--- config.mk ---
export PLATFORM = asap7
export DESIGN_NAME = instr_fetch_queue
export DESIGN_NICKNAME = d
export VERILOG_FILES = /design/src/rtl/instr_fetch_queue_pkg.sv /design/src/rtl/instr_fetch_queue_fifo.sv /design/src/rtl/instr_fetch_queue.sv
export SDC_FILE = /design/constraint.sdc
export NUM_CORES = 1
export LEC_CHECK = 0
export ABC_AREA = 1
export ABC_CLOCK_PERIOD_IN_PS = 320
export CAP_MARGIN = 20
export CELL_PAD_IN_SITES_DETAIL_PLACEMENT = 0
export CELL_PAD_IN_SITES_GLOBAL_PLACEMENT = 1
export CORE_MARGIN = 1.5
export CORE_UTILIZATION = 40
export CORNER = TC
export CTS_CLUSTER_DIAMETER = 40
export CTS_CLUSTER_SIZE = 25
export DETAILED_ROUTE_END_ITERATION = 10
export DONT_BUFFER_PORTS = 1
export PLACE_DENSITY_LB_ADDON = 0.05
export SLEW_MARGIN = 30
export SYNTH_ARGS = -nofsm -noshare
export SYNTH_HDL_FRONTEND = slang
export SYNTH_SLANG_ARGS = --single-unit
--- constraint.sdc ---
# times in ps, capacitances in fF
create_clock -name clk -period 320 [get_ports clk]
set_input_delay 16 -clock clk [delete_from_list [all_inputs] [get_ports clk]]
set_output_delay 16 -clock clk [all_outputs]
set_load 1 [all_outputs]
--- src/rtl/instr_fetch_queue_pkg.sv ---
// Shared widths, reset PC and the fetch-entry payload for the instruction fetch queue.
package instr_fetch_queue_pkg;

    localparam int unsigned PC_W    = 8;
    localparam int unsigned INSTR_W = 32;

    localparam logic [PC_W-1:0]    RESET_PC = 8'h00;
    localparam logic [INSTR_W-1:0] NOP      = 32'h0000_0000;

    typedef struct packed {
        logic [INSTR_W-1:0] instr;
        logic [PC_W-1:0]    pc_plus1;
    } fetch_entry_t;

    // Word-addressed increment, wraps modulo 2^PC_W.
    function automatic logic [PC_W-1:0] pc_inc(input logic [PC_W-1:0] pc);
        return pc + PC_W'(1);
    endfunction

endpackage

--- src/rtl/instr_fetch_queue_fifo.sv ---
// Circular buffer of fetch entries with push, pop and single-cycle flush.
module instr_fetch_queue_fifo
    import instr_fetch_queue_pkg::*;
#(
    parameter  int unsigned DEPTH = 4,
    localparam int unsigned PTR_W = $clog2(DEPTH),
    localparam int unsigned CNT_W = PTR_W + 1
) (
    input  logic               clk,
    input  logic               rst,
    input  logic               en_i,
    input  logic               flush_i,
    input  logic               push_i,
    input  fetch_entry_t       push_data_i,
    input  logic               pop_i,
    output fetch_entry_t       head_o,
    output logic [CNT_W-1:0]   count_o
);

    fetch_entry_t     mem_q [DEPTH];
    logic [PTR_W-1:0] head_q, head_d;
    logic [PTR_W-1:0] tail_q, tail_d;
    logic [CNT_W-1:0] count_q, count_d;

    // Pointer and occupancy update; flush wins over push and pop.
    always_comb begin
        head_d  = head_q;
        tail_d  = tail_q;
        count_d = count_q;
        if (flush_i) begin
            head_d  = '0;
            tail_d  = '0;
            count_d = '0;
        end else begin
            if (push_i) tail_d = tail_q + PTR_W'(1);
            if (pop_i)  head_d = head_q + PTR_W'(1);
            count_d = count_q + CNT_W'(push_i) - CNT_W'(pop_i);
        end
    end

    always_ff @(posedge clk) begin
        if (!rst) begin
            head_q  <= '0;
            tail_q  <= '0;
            count_q <= '0;
        end else if (en_i) begin
            head_q  <= head_d;
            tail_q  <= tail_d;
            count_q <= count_d;
        end
    end

    // Storage needs no reset: entries are only visible once counted.
    always_ff @(posedge clk) begin
        if (rst && en_i && push_i && !flush_i) begin
            mem_q[tail_q] <= push_data_i;
        end
    end

    assign head_o  = mem_q[head_q];
    assign count_o = count_q;

endmodule

--- src/rtl/instr_fetch_queue.sv ---
// Fetch engine: owns the fetch PC, issues ROM reads against queue credit and buffers results for decode.
module instr_fetch_queue
    import instr_fetch_queue_pkg::*;
#(
    parameter  int unsigned DEPTH = 4,
    localparam int unsigned CNT_W = $clog2(DEPTH) + 1
) (
    input  logic               clk,
    input  logic               rst,
    input  logic               enable,
    output logic [PC_W-1:0]    imemAddr,
    input  logic [INSTR_W-1:0] imemData,
    input  logic               redirect,
    input  logic [PC_W-1:0]    redirectPC,
    input  logic               deqReady,
    output logic               deqValid,
    output logic [INSTR_W-1:0] deqInstr,
    output logic [PC_W-1:0]    deqPCPlus1,
    output logic [CNT_W-1:0]   count
);

    logic [PC_W-1:0]  fetch_pc_q, fetch_pc_d;
    logic [PC_W-1:0]  last_addr_q, last_addr_d;
    logic [PC_W-1:0]  in_flight_pc_q, in_flight_pc_d;
    logic             in_flight_q, in_flight_d;

    logic             issue_c;
    logic             push_c;
    logic             pop_c;
    logic [CNT_W:0]   occupancy_c;
    logic [CNT_W-1:0] fifo_count;
    fetch_entry_t     head_entry;
    fetch_entry_t     push_entry;

    // Credit counts the in-flight read so a returning word always has a slot.
    assign occupancy_c = {1'b0, fifo_count} + (CNT_W+1)'(in_flight_q);
    assign issue_c     = enable & rst & (redirect | (occupancy_c < (CNT_W+1)'(DEPTH)));

    always_comb begin
        if (!rst)          imemAddr = RESET_PC;
        else if (!enable)  imemAddr = last_addr_q;
        else if (redirect) imemAddr = redirectPC;
        else if (issue_c)  imemAddr = fetch_pc_q;
        else               imemAddr = last_addr_q;
    end

    always_comb begin
        fetch_pc_d     = fetch_pc_q;
        last_addr_d    = last_addr_q;
        in_flight_pc_d = in_flight_pc_q;
        in_flight_d    = 1'b0;
        if (issue_c) begin
            last_addr_d    = imemAddr;
            in_flight_d    = 1'b1;
            in_flight_pc_d = imemAddr;
            fetch_pc_d     = pc_inc(imemAddr);
        end
    end

    always_ff @(posedge clk) begin
        if (!rst) begin
            fetch_pc_q     <= RESET_PC;
            last_addr_q    <= RESET_PC;
            in_flight_pc_q <= RESET_PC;
            in_flight_q    <= 1'b0;
        end else if (enable) begin
            fetch_pc_q     <= fetch_pc_d;
            last_addr_q    <= last_addr_d;
            in_flight_pc_q <= in_flight_pc_d;
            in_flight_q    <= in_flight_d;
        end
    end

    // A redirect in the return cycle drops the returning word along with the queue.
    assign push_c     = rst & in_flight_q & enable & ~redirect;
    assign pop_c      = deqValid & deqReady & enable & ~redirect;
    assign push_entry = '{instr: imemData, pc_plus1: pc_inc(in_flight_pc_q)};

    instr_fetch_queue_fifo #(.DEPTH(DEPTH)) u_fifo (
        .clk         (clk),
        .rst         (rst),
        .en_i        (enable),
        .flush_i     (redirect),
        .push_i      (push_c),
        .push_data_i (push_entry),
        .pop_i       (pop_c),
        .head_o      (head_entry),
        .count_o     (fifo_count)
    );

    assign deqValid   = rst & (fifo_count != '0);
    assign deqInstr   = deqValid ? head_entry.instr : NOP;
    assign deqPCPlus1 = head_entry.pc_plus1;
    assign count      = fifo_count;

endmodule
==> results.json, run 1 <==
{
  "utilization_pct": 51.8,
  "n_fill_cell": 1661,
  "syn_area_um2": 129,
  "hold_viol": 11,
  "cts_buffer_depth": 2,
  "crit_path_start_kind": "register",
  "grt_busiest_layer": "M2",
  "vias": 9819,
  "viasPerCell": 6.79,
  "worst-path-buf-inv": 3,
  "max-cap-violations": 0,
  "antenna_left": 0,
  "most-common-layout-cells": "AO21x1 (330), BUFx2 (255), DFFHQNx1 (184), NOR2x1 (174), BUFx3 (65)",
  "cts_sinks": 186,
  "leakage_nw": 164,
  "hold_depth": 2,
  "place_area_um2": 132,
  "synth.ff_latch_count": 186,
  "die_y_um": 20.9,
  "syn_avg_cell_area_um2": 0.127,
  "min-delay-start": "rst",
  "cp_max_fo": 10,
  "first_global_vias": 9411,
  "hpwl_um": 1820,
  "intPower_mw": 1.31,
  "grt_use_total_pct": 8.31,
  "period_minus_slack_ps": 349,
  "drc": 0,
  "violations": "hold timing, setup timing",
  "max-vdd-ir-drop_mv": 4.24,
  "combPwrFrac_pct": 16.6,
  "grt_overflow": 0,
  "yosysWarnings": 1,
  "gr-usage-m4_pct": 2.83,
  "grt_pass1_wl_um": 4670,
  "max_freq_ghz": 2.86,
  "cp_top_family": "buffers and inverters",
  "switching_power_mw": 0.409,
  "multi_input_area_um2": 66.3,
  "slew_headroom_pct": 55.7,
  "rsz0062_at_grt": "yes",
  "reg2reg_depth": 13,
  "start_util_pct": 41.0,
  "drive_gt1_share_pct": 32.7,
  "grtUsagem3_pct": 17.1,
  "pwr-share-seq_pct": 47.0,
  "diodes": 0,
  "fin_skew_ps": 5.64,
  "report.final.slew_viol_count": 0,
  "numPortBuffers": 0,
  "hold_class": "in2reg",
  "place.gp.congestion": 0.531,
  "synth.distinct_cells": 27,
  "tritoncts": "done",
  "rows": 65,
  "cp-end-kind": "output port",
  "avgRoutedWirePerCell_um": 2.14,
  "drt-initial-drc-count": 117,
  "syn-num-nets": 1058,
  "r2r_start": "u_fifo.count_o[1]",
  "syn_inst": 1012,
  "core_um2": 314,
  "insertion_delay_ps": 88,
  "seq_area_frac_synth_pct": 42.1,
  "power.density_mw_per_mm2": 10500,
  "clk_pin_slew_worst_paths_ps": 19,
  "r2r-end": "u_fifo.count_o[2]",
  "die_width_um": 20.9,
  "path_cells": "BUFx3 > NOR2x2 > NOR2x2 > NAND2x1 > BUFx6f > NOR2x1 > OAI21x1 > AOI21x1 > BUFx3",
  "setup_viol": 25,
  "cts_buffers": 17,
  "worstSetupPathType": "reg2out",
  "worstHoldEndpoint": "fetch_pc_q[3]",
  "ios": 97,
  "power_frac_clock_pct": 36.4,
  "crit_required_ps": 304,
  "grt_util_m2_pct": 18.8,
  "mostFrequentLayoutCell": "AO21x1",
  "timing.reg2reg.setup_slack_ps": -12,
  "grt_max_degree": 81,
  "design_area_um2": 163,
  "finalCritPeriodShare_pct": 109,
  "holdWs_ps": -70.1,
  "drt_pass1_iterations": 2,
  "switching_share_pct": 23.9,
  "arrival_ps": 333,
  "synth_flop_cell": "DFFHQNx1",
  "finalNetCount": 1350,
  "clockRootBuffer": "BUFx4",
  "wirelength_um": 3090,
  "design.die.area_um2": 438,
  "cp_slowest_cell": "DFFHQNx1",
  "timing.final.ws_setup_ps": -29.2,
  "cts_htree_levels": 4,
  "max_slew.worst_pin.slew_ps": 142,
  "slowest_delay_ps": 53,
  "outcome": "finished with violations",
  "async_reset_ff_share_pct": 0,
  "seq_area_um2": 54.3,
  "syn_to_final_growth_pct": 26.3
}
[state kept, by name (all words and copies together), names as in the netlist, named ones only]
signal          count
u_fifo.mem_q      160
fetch_pc_q          8
in_flight_pc_q      8
u_fifo.count_o      3
u_fifo.head_q       2
u_fifo.tail_q       2
in_flight_q         1
[synth_stat cells, types with 2 or more instances]
cell type  count  area, um^2
AND2x2        13        1.14
AND3x1         4       0.350
AO21x1       330        28.9
AO22x1         5       0.656
AOI21x1       61        7.12
AOI22x1        4       0.583
BUFx2         67        4.88
BUFx3          2       0.175
BUFx6f         3       0.437
DFFHQNx1     186        54.2
INVx1         63        2.76
NAND2x1       27        2.36
NAND2x2        3       0.437
NAND3x1        8        1.28
NOR2x1       177        15.5
NOR2x2         7        1.02
OA211x2        4       0.467
OAI21x1       27        3.15
OR3x1          3       0.262
XOR2x2        11        1.76
[repair_timing]
item / CTS / global route
endpoints found under the setup margin: 52 / 57
setup buffers: 23 / 22
endpoints found under the hold margin: 154 / 33
gates cloned: 1 / 3
pin swaps: 17 / 24
hold buffers: 235 / 21
gates resized for setup: 22 / 29
[metrics by stage]
step	power [mW]	hold slack [ps]	worst slack (ps)	setup TNS, ps	std cells
after global placement	1.03	21.6	0.521	0	1116
after floorplan	1.02	24.2	-21.6	-21.6	1012
final	1.71	-70.1	-29.2	-204	1447
after detailed placement	1.04	21.5	-3.90	-6.46	1116
after global routing	1.76	-76.6	-43.2	-821	1447
after CTS	1.71	-74.1	-32.1	-249	1405
[area by class of cell]
| class | instances | area share [%] |
|---|---|---|
| tap | 130 | 2.33 |
| multi-input combinational | 690 | 40.8 |
| inverter | 64 | 1.91 |
| clock inverter | 5 | 0.269 |
| timing repair inverter | 1 | 0.0538 |
| sequential | 186 | 33.4 |
| clock buffer | 27 | 3.41 |
| timing repair buffer | 344 | 17.9 |
[power by group through the flow]
stage | Clock [mW] | Combinational [mW] | Sequential [mW]
floorplan | 0 | 0.194 | 0.825
global placement | 0 | 0.207 | 0.828
detailed placement | 0 | 0.209 | 0.829
CTS | 0.631 | 0.277 | 0.805
global route | 0.651 | 0.299 | 0.806
finish | 0.624 | 0.285 | 0.805
[worst max path at each step]
| stage | startpoint | end | slack, ps | cells after the start |
|---|---|---|---|---|
| after floorplan | u_fifo.count_o[2] | u_fifo.count_o[2] | -22 | 12 |
| after global placement | u_fifo.count_o[1] | fetch_pc_q[7] | 0.5 | 13 |
| after detailed placement | u_fifo.count_o[2] | fetch_pc_q[6] | -4 | 11 |
| after CTS | u_fifo.count_o[1] | imemAddr[4] | -32 | 9 |
| after global routing | u_fifo.count_o[2] | imemAddr[7] | -43 | 9 |
| final | u_fifo.count_o[2] | imemAddr[7] | -29 | 9 |
[per-layer routing]
| metal | routed length (um) | vias up |
|---|---|---|
| M4 | 248 | 74 |
| M2 | 1270 | 5345 |
| M1 | - | 3953 |
| M7 | 0 | - |
| M3 | 1510 | 447 |
| M5 | 59 | 0 |
| M6 | 0 | 0 |
[cells by family (layout without fill, tap and decap cells)]
family | Yosys count | count (layout) | share of synthesized area [%]
AOI/OAI and AO/OA | 433 | 433 | 31.9
and+or+nand+nor | 243 | 244 | 17.6
xor gates and xnor gates | 12 | 12 | 1.51
buffers and inverters | 137 | 441 | 6.67
adders and majority gates | 1 | 1 | 0.159
DFF | 186 | 186 | 42.1
No activity file was read; power rests on OpenSTA's default activity.
==> run 2, diff against run 1 <==
--- a/config.mk
+++ b/config.mk
@@ -13,7 +13,7 @@
 export CORE_MARGIN = 1.5
 export CORE_UTILIZATION = 40
 export CORNER = TC
-export CTS_CLUSTER_DIAMETER = 40
+export CTS_BUF_LIST = BUFx8_ASAP7_75t_R
 export CTS_CLUSTER_SIZE = 25
 export DETAILED_ROUTE_END_ITERATION = 10
 export DONT_BUFFER_PORTS = 1
==> results.json, run 2 (same netlist as run 1, synthesis figures left out) <==
{
  "outcome": "finished with violations",
  "violations": "setup timing",
  "cp_top_family": "buffers and inverters",
  "fin_skew_ps": 4.88,
  "drc": 0,
  "cp_max_fo": 10,
  "place.gp.congestion": 0.531,
  "drt_pass1_iterations": 4,
  "most-common-layout-cells": "AO21x1 (330), DFFHQNx1 (184), NOR2x1 (174), BUFx2 (162), AOI21x1 (61)",
  "design.die.area_um2": 438,
  "power.density_mw_per_mm2": 10300,
  "syn_to_final_growth_pct": 18.0,
  "largest_reg_flops": 160,
  "timing.final.ws_setup_ps": -7.84,
  "mostFrequentLayoutCell": "AO21x1",
  "vias": 9208,
  "crit_cells": 9,
  "power_frac_clock_pct": 31.7,
  "numPortBuffers": 0,
  "crit_path_start_kind": "register",
  "ios": 97,
  "utilization_pct": 48.4,
  "period_minus_slack_ps": 328,
  "top_register": "u_fifo.mem_q",
  "setup_viol": 8,
  "grt_use_total_pct": 8.22,
  "antenna_left": 0,
  "timing.reg2reg.setup_slack_ps": -8,
  "combPwrFrac_pct": 16.8,
  "r2r_start": "u_fifo.count_o[1]",
  "drive_gt1_share_pct": 26.7,
  "cts_htree_levels": 4,
  "first_global_vias": 8959,
  "crit_required_ps": 304,
  "path_cells": "BUFx3 > NOR2x2 > NOR2x2 > NAND2x1 > BUFx6f > NOR2x1 > OAI21x1 > AOI21x1 > BUFx3",
  "max-cap-violations": 0,
  "drt-initial-drc-count": 179,
  "tritoncts": "done",
  "avgRoutedWirePerCell_um": 2.19,
  "arrival_ps": 312,
  "cts_buffers": 17,
  "die_width_um": 20.9,
  "pre_cts_ws_ps": -3.90,
  "intPower_mw": 1.17,
  "cp-end-kind": "output port",
  "pwr-share-seq_pct": 51.5,
  "hold_class": "in2reg",
  "core_um2": 314,
  "cp-startpoint": "u_fifo.count_o[2]",
  "max_freq_ghz": 3.05,
  "diodes": 0,
  "holdWs_ps": 4.24,
  "r2r-end": "u_fifo.count_o[2]",
  "clockRootBuffer": "BUFx8",
  "final_cell_count_no_fill": 1338,
  "start_util_pct": 41.0,
  "cp_slowest_cell": "DFFHQNx1",
  "max-vdd-ir-drop_mv": 3.57,
  "hold_viol": 0,
  "switching_power_mw": 0.393,
  "multi_input_area_um2": 66.4,
  "reg_top3": "u_fifo.mem_q (160), fetch_pc_q (8), in_flight_pc_q (8)",
  "place_area_um2": 132,
  "cts_sinks": 186,
  "slowest_delay_ps": 55,
  "crit_end": "imemAddr[7]",
  "switching_share_pct": 25.2,
  "n_fill_cell": 1660,
  "grt_pass1_wl_um": 4580,
  "cts_buffer_depth": 2,
  "die_y_um": 20.9,
  "worst-path-buf-inv": 3,
  "seq_area_um2": 54.3,
  "reg2reg_depth": 13,
  "hpwl_um": 1820,
  "wirelength_um": 2940,
  "viasPerCell": 6.88,
  "insertion_delay_ps": 67,
  "clk_pin_slew_worst_paths_ps": 20,
  "rows": 65,
  "max_slew.worst_pin.slew_ps": 141,
  "report.final.slew_viol_count": 0,
  "grt_max_degree": 81,
  "leakage_nw": 145,
  "finalCritPeriodShare_pct": 102,
  "worstSetupPathType": "reg2out",
  "grt_overflow": 0,
  "design_area_um2": 152,
  "finalNetCount": 1241,
  "rsz0062_at_grt": "yes",
  "slew_headroom_pct": 55.9,
  "placed_cells": 1116
}
==> run 2: changes by cell type in the layout (fill, tap and decap cells not counted), moves of 2 or more <==
cell | before | now
BUFx10 | 18 | 0
BUFx12f | 6 | 0
BUFx2 | 255 | 162
BUFx24 | 4 | 1
BUFx3 | 65 | 53
BUFx4f | 5 | 0
BUFx6f | 15 | 20
BUFx8 | 0 | 22
INVx3 | 6 | 8
INVx4 | 1 | 4
==> run 2: layout make-up <==
cell class	instances	share of cell area [%]
clock inverters	10	0.528
multi-input cells	690	43.7
repair buffers	236	13.0
inverters	64	1.99
clock buffers	22	2.53
flip-flops and latches	186	35.7
well taps	130	2.50
==> run 2: power groups by stage <==
| stage | clock network [mW] | registers (mW) | logic, mW |
|---|---|---|---|
| floorplan | 0 | 0.825 | 0.194 |
| global placement | 0 | 0.828 | 0.207 |
| detailed placement | 0 | 0.829 | 0.209 |
| CTS | 0.501 | 0.804 | 0.260 |
| global route | 0.521 | 0.805 | 0.276 |
| finish | 0.495 | 0.803 | 0.262 |
==> run 2: per-stage QoR <==
stage	power, mW	TNS [ps]
after CTS	1.56	-73.0
after floorplan	1.02	-21.6
after detailed placement	1.04	-6.46
after global routing	1.60	-199
after global placement	1.03	0
final	1.56	-42.4
==> run 2: what timing repair did <==
action                                 in CTS  in global routing
gates cloned                                1                  0
setup endpoints to repair                  16                 46
hold buffers                              163                  1
setup buffers                              20                  8
resized for setup                          11                 17
pin swaps                                  14                 21
endpoints found under the hold margin     151                  1
==> run 2: worst min path at each step <==
stage | cells after the start | endpoint | slack [ps] | from
6_report | 4 | u_fifo.mem_q[1][32] | 4 | imemData[24]
5_1_grt | 4 | u_fifo.mem_q[3][28] | 0.5 | imemData[20]
4_1_cts | 4 | fetch_pc_q[1] | 0.05 | rst
3_5_place_dp | 1 | in_flight_q | 21 | rst
3_3_place_gp | 1 | in_flight_q | 22 | rst
2_1_floorplan | 1 | u_fifo.mem_q[1][39] | 24 | imemData[31]
==> run 2: worst register-to-register path: cells and delay by family (launching register included) <==
kind	cells	stage delay, ps
AND/OR/NAND/NOR	7	125
AO/OA/AOI/OAI	1	17
flip-flops	1	54
adder cells (fa/ha/maj)	1	21
XOR/XNOR	2	71
buffers and inverters	2	31
==> run 2: layer usage <==
metal / vias to the layer above / GRT usage (%) / routed length, um
M6: 0 / 0 / 0
M4: 78 / 2.75 / 225
M3: 374 / 16.6 / 1420
M7: - / 0 / 0
M5: 0 / 1.74 / 66
M1: 3737 / - / -
M2: 5019 / 18.8 / 1220
==> run 3, diff against run 2 <==
--- a/config.mk
+++ b/config.mk
@@ -6,7 +6,6 @@
 export NUM_CORES = 1
 export LEC_CHECK = 0
 export ABC_AREA = 1
-export ABC_CLOCK_PERIOD_IN_PS = 320
 export CAP_MARGIN = 20
 export CELL_PAD_IN_SITES_DETAIL_PLACEMENT = 0
 export CELL_PAD_IN_SITES_GLOBAL_PLACEMENT = 1
@@ -17,6 +16,8 @@
 export CTS_CLUSTER_SIZE = 25
 export DETAILED_ROUTE_END_ITERATION = 10
 export DONT_BUFFER_PORTS = 1
+export GPL_ROUTABILITY_DRIVEN = 0
+export HOLD_SLACK_MARGIN = 12.0
 export PLACE_DENSITY_LB_ADDON = 0.05
 export SLEW_MARGIN = 30
 export SYNTH_ARGS = -nofsm -noshare
==> results.json, run 3 (same netlist as run 1, synthesis figures left out) <==
{
  "violations": "setup timing",
  "worstSetupPathType": "reg2reg",
  "combPwrFrac_pct": 17.9,
  "ios": 97,
  "outcome": "finished with violations",
  "clk_pin_slew_worst_paths_ps": 19,
  "drc": 0,
  "avgRoutedWirePerCell_um": 2.12,
  "final_cell_count_no_fill": 1414,
  "grt_pass1_wl_um": 4670,
  "cts_sinks": 186,
  "drt_pass1_iterations": 4,
  "max_freq_ghz": 3.04,
  "placed_cells": 1116,
  "max_slew.worst_pin.slew_ps": 160,
  "switching_power_mw": 0.399,
  "power_frac_clock_pct": 31.3,
  "leakage_nw": 153,
  "finalCritPeriodShare_pct": 103,
  "fin_skew_ps": 4.71,
  "grt_use_total_pct": 8.35,
  "setup_viol": 12,
  "power.density_mw_per_mm2": 10000,
  "clockRootBuffer": "BUFx8",
  "n_fill_cell": 1668,
  "arrival_ps": 382,
  "die_y_um": 20.9,
  "antenna_left": 0,
  "syn_to_final_growth_pct": 22.8,
  "cp-end-kind": "register",
  "drive_gt1_share_pct": 31.3,
  "finalNetCount": 1317,
  "crit_required_ps": 373,
  "grt_max_degree": 81,
  "switching_share_pct": 25.2,
  "cts_buffer_depth": 2,
  "max-cap-violations": 0,
  "period_minus_slack_ps": 329,
  "cp_max_fo": 4,
  "report.final.slew_viol_count": 0,
  "design.die.area_um2": 438,
  "rows": 65,
  "tritoncts": "done",
  "vias": 9655,
  "pwr-share-seq_pct": 50.8,
  "mostFrequentLayoutCell": "AO21x1",
  "drt-initial-drc-count": 154,
  "dr_wl_m4_um": 211,
  "crit_path_start_kind": "register",
  "start_util_pct": 41.0,
  "viasPerCell": 6.83,
  "intPower_mw": 1.18,
  "cts_buffers": 17,
  "wl_m3_um": 1490,
  "core_um2": 314,
  "wl_m2_um": 1240,
  "numPortBuffers": 0,
  "hold_class": "in2reg",
  "hold_viol": 0,
  "most-common-layout-cells": "AO21x1 (330), BUFx2 (235), DFFHQNx1 (184), NOR2x1 (174), AOI21x1 (61)",
  "first_global_vias": 9389,
  "max-vdd-ir-drop_mv": 3.66,
  "die_width_um": 20.9,
  "cts_htree_levels": 4,
  "slew_headroom_pct": 50.1,
  "insertion_delay_ps": 67,
  "diodes": 0,
  "wirelength_um": 3000,
  "largest_reg_flops": 160,
  "grt_overflow": 0,
  "final.setup.tns_ps": -61.0,
  "reg_top3": "u_fifo.mem_q (160), fetch_pc_q (8), in_flight_pc_q (8)",
  "timing.final.ws_setup_ps": -9.34,
  "hpwl_um": 1820,
  "top_register": "u_fifo.mem_q",
  "rsz0062_at_grt": "yes"
}
## run 3: layout make-up
class	instances	area (um^2)	area share, %
multi-input cells	690	66.7	42.2
flip-flops and latches	186	54.3	34.4
repair buffers	312	25.6	16.2
clock buffers	22	3.85	2.44
well taps	130	3.79	2.40
clock inverters	10	0.802	0.508
inverters	64	3.03	1.92
## run 3: power groups by stage
stage                     logic (mW)  clock network, mW  registers, mW
after floorplan                0.194                  0          0.825
final                          0.283              0.495          0.803
after detailed placement       0.209                  0          0.829
after global placement         0.207                  0          0.828
after CTS                      0.278              0.501          0.804
after global routing           0.298              0.521          0.805
## run 3: critical path, cell delays in order (launching register included)
cell and delay, ps:
DFFHQNx1 54, BUFx3 25, NOR2x2 14, NAND2x2 17, BUFx3 25, BUFx6f 17, AOI21x1 15, INVx1 14
AOI21x1 14, OAI21x1 17, NOR2x2 24, BUFx6f 25, NAND2x2 12, XOR2x1 27, AOI21x1 12
## run 3: final timing paths
check             cells after the start  slack (ps)            endpoint               start
setup / recovery                     14          -9       fetch_pc_q[4]   u_fifo.count_o[1]
hold / removal                        6          15       fetch_pc_q[7]       redirectPC[2]
setup reg to reg                     14          -9       fetch_pc_q[4]   u_fifo.count_o[1]
hold reg to reg                       2          63  u_fifo.mem_q[3][4]  u_fifo.mem_q[3][4]
## run 3: routing by layer
metal | GRT usage [%] | share of wire (%)
M2 | 18.8 | 41
M3 | 17.3 | 50
M4 | 2.68 | 7.0
M5 | 1.68 | 2.0
M6 | 0 | 0
M7 | 0 | 0
## run 3: stage by stage
step | worst slack, ps | util (%) | power [mW] | hold slack [ps] | instance area (um^2)
after floorplan | -21.6 | - | 1.02 | 24.2 | 129
after global placement | 0.521 | 42.0 | 1.03 | 21.6 | 132
after detailed placement | -3.90 | 42.0 | 1.04 | 21.5 | 132
after CTS | -12.8 | 49.7 | 1.58 | 7.41 | 156
after global routing | -21.9 | 50.4 | 1.62 | 13.3 | 158
final | -9.34 | 50.4 | 1.58 | 14.9 | 158
## run 3: timing repair
action / 4_1_cts / 5_1_grt
endpoints found under the setup margin: 16 / 47
hold buffers: 234 / 4
setup buffers: 20 / 11
pin swaps: 14 / 27
cloned: 1 / 0
endpoints found under the hold margin: 154 / 4
resized for setup: 11 / 24
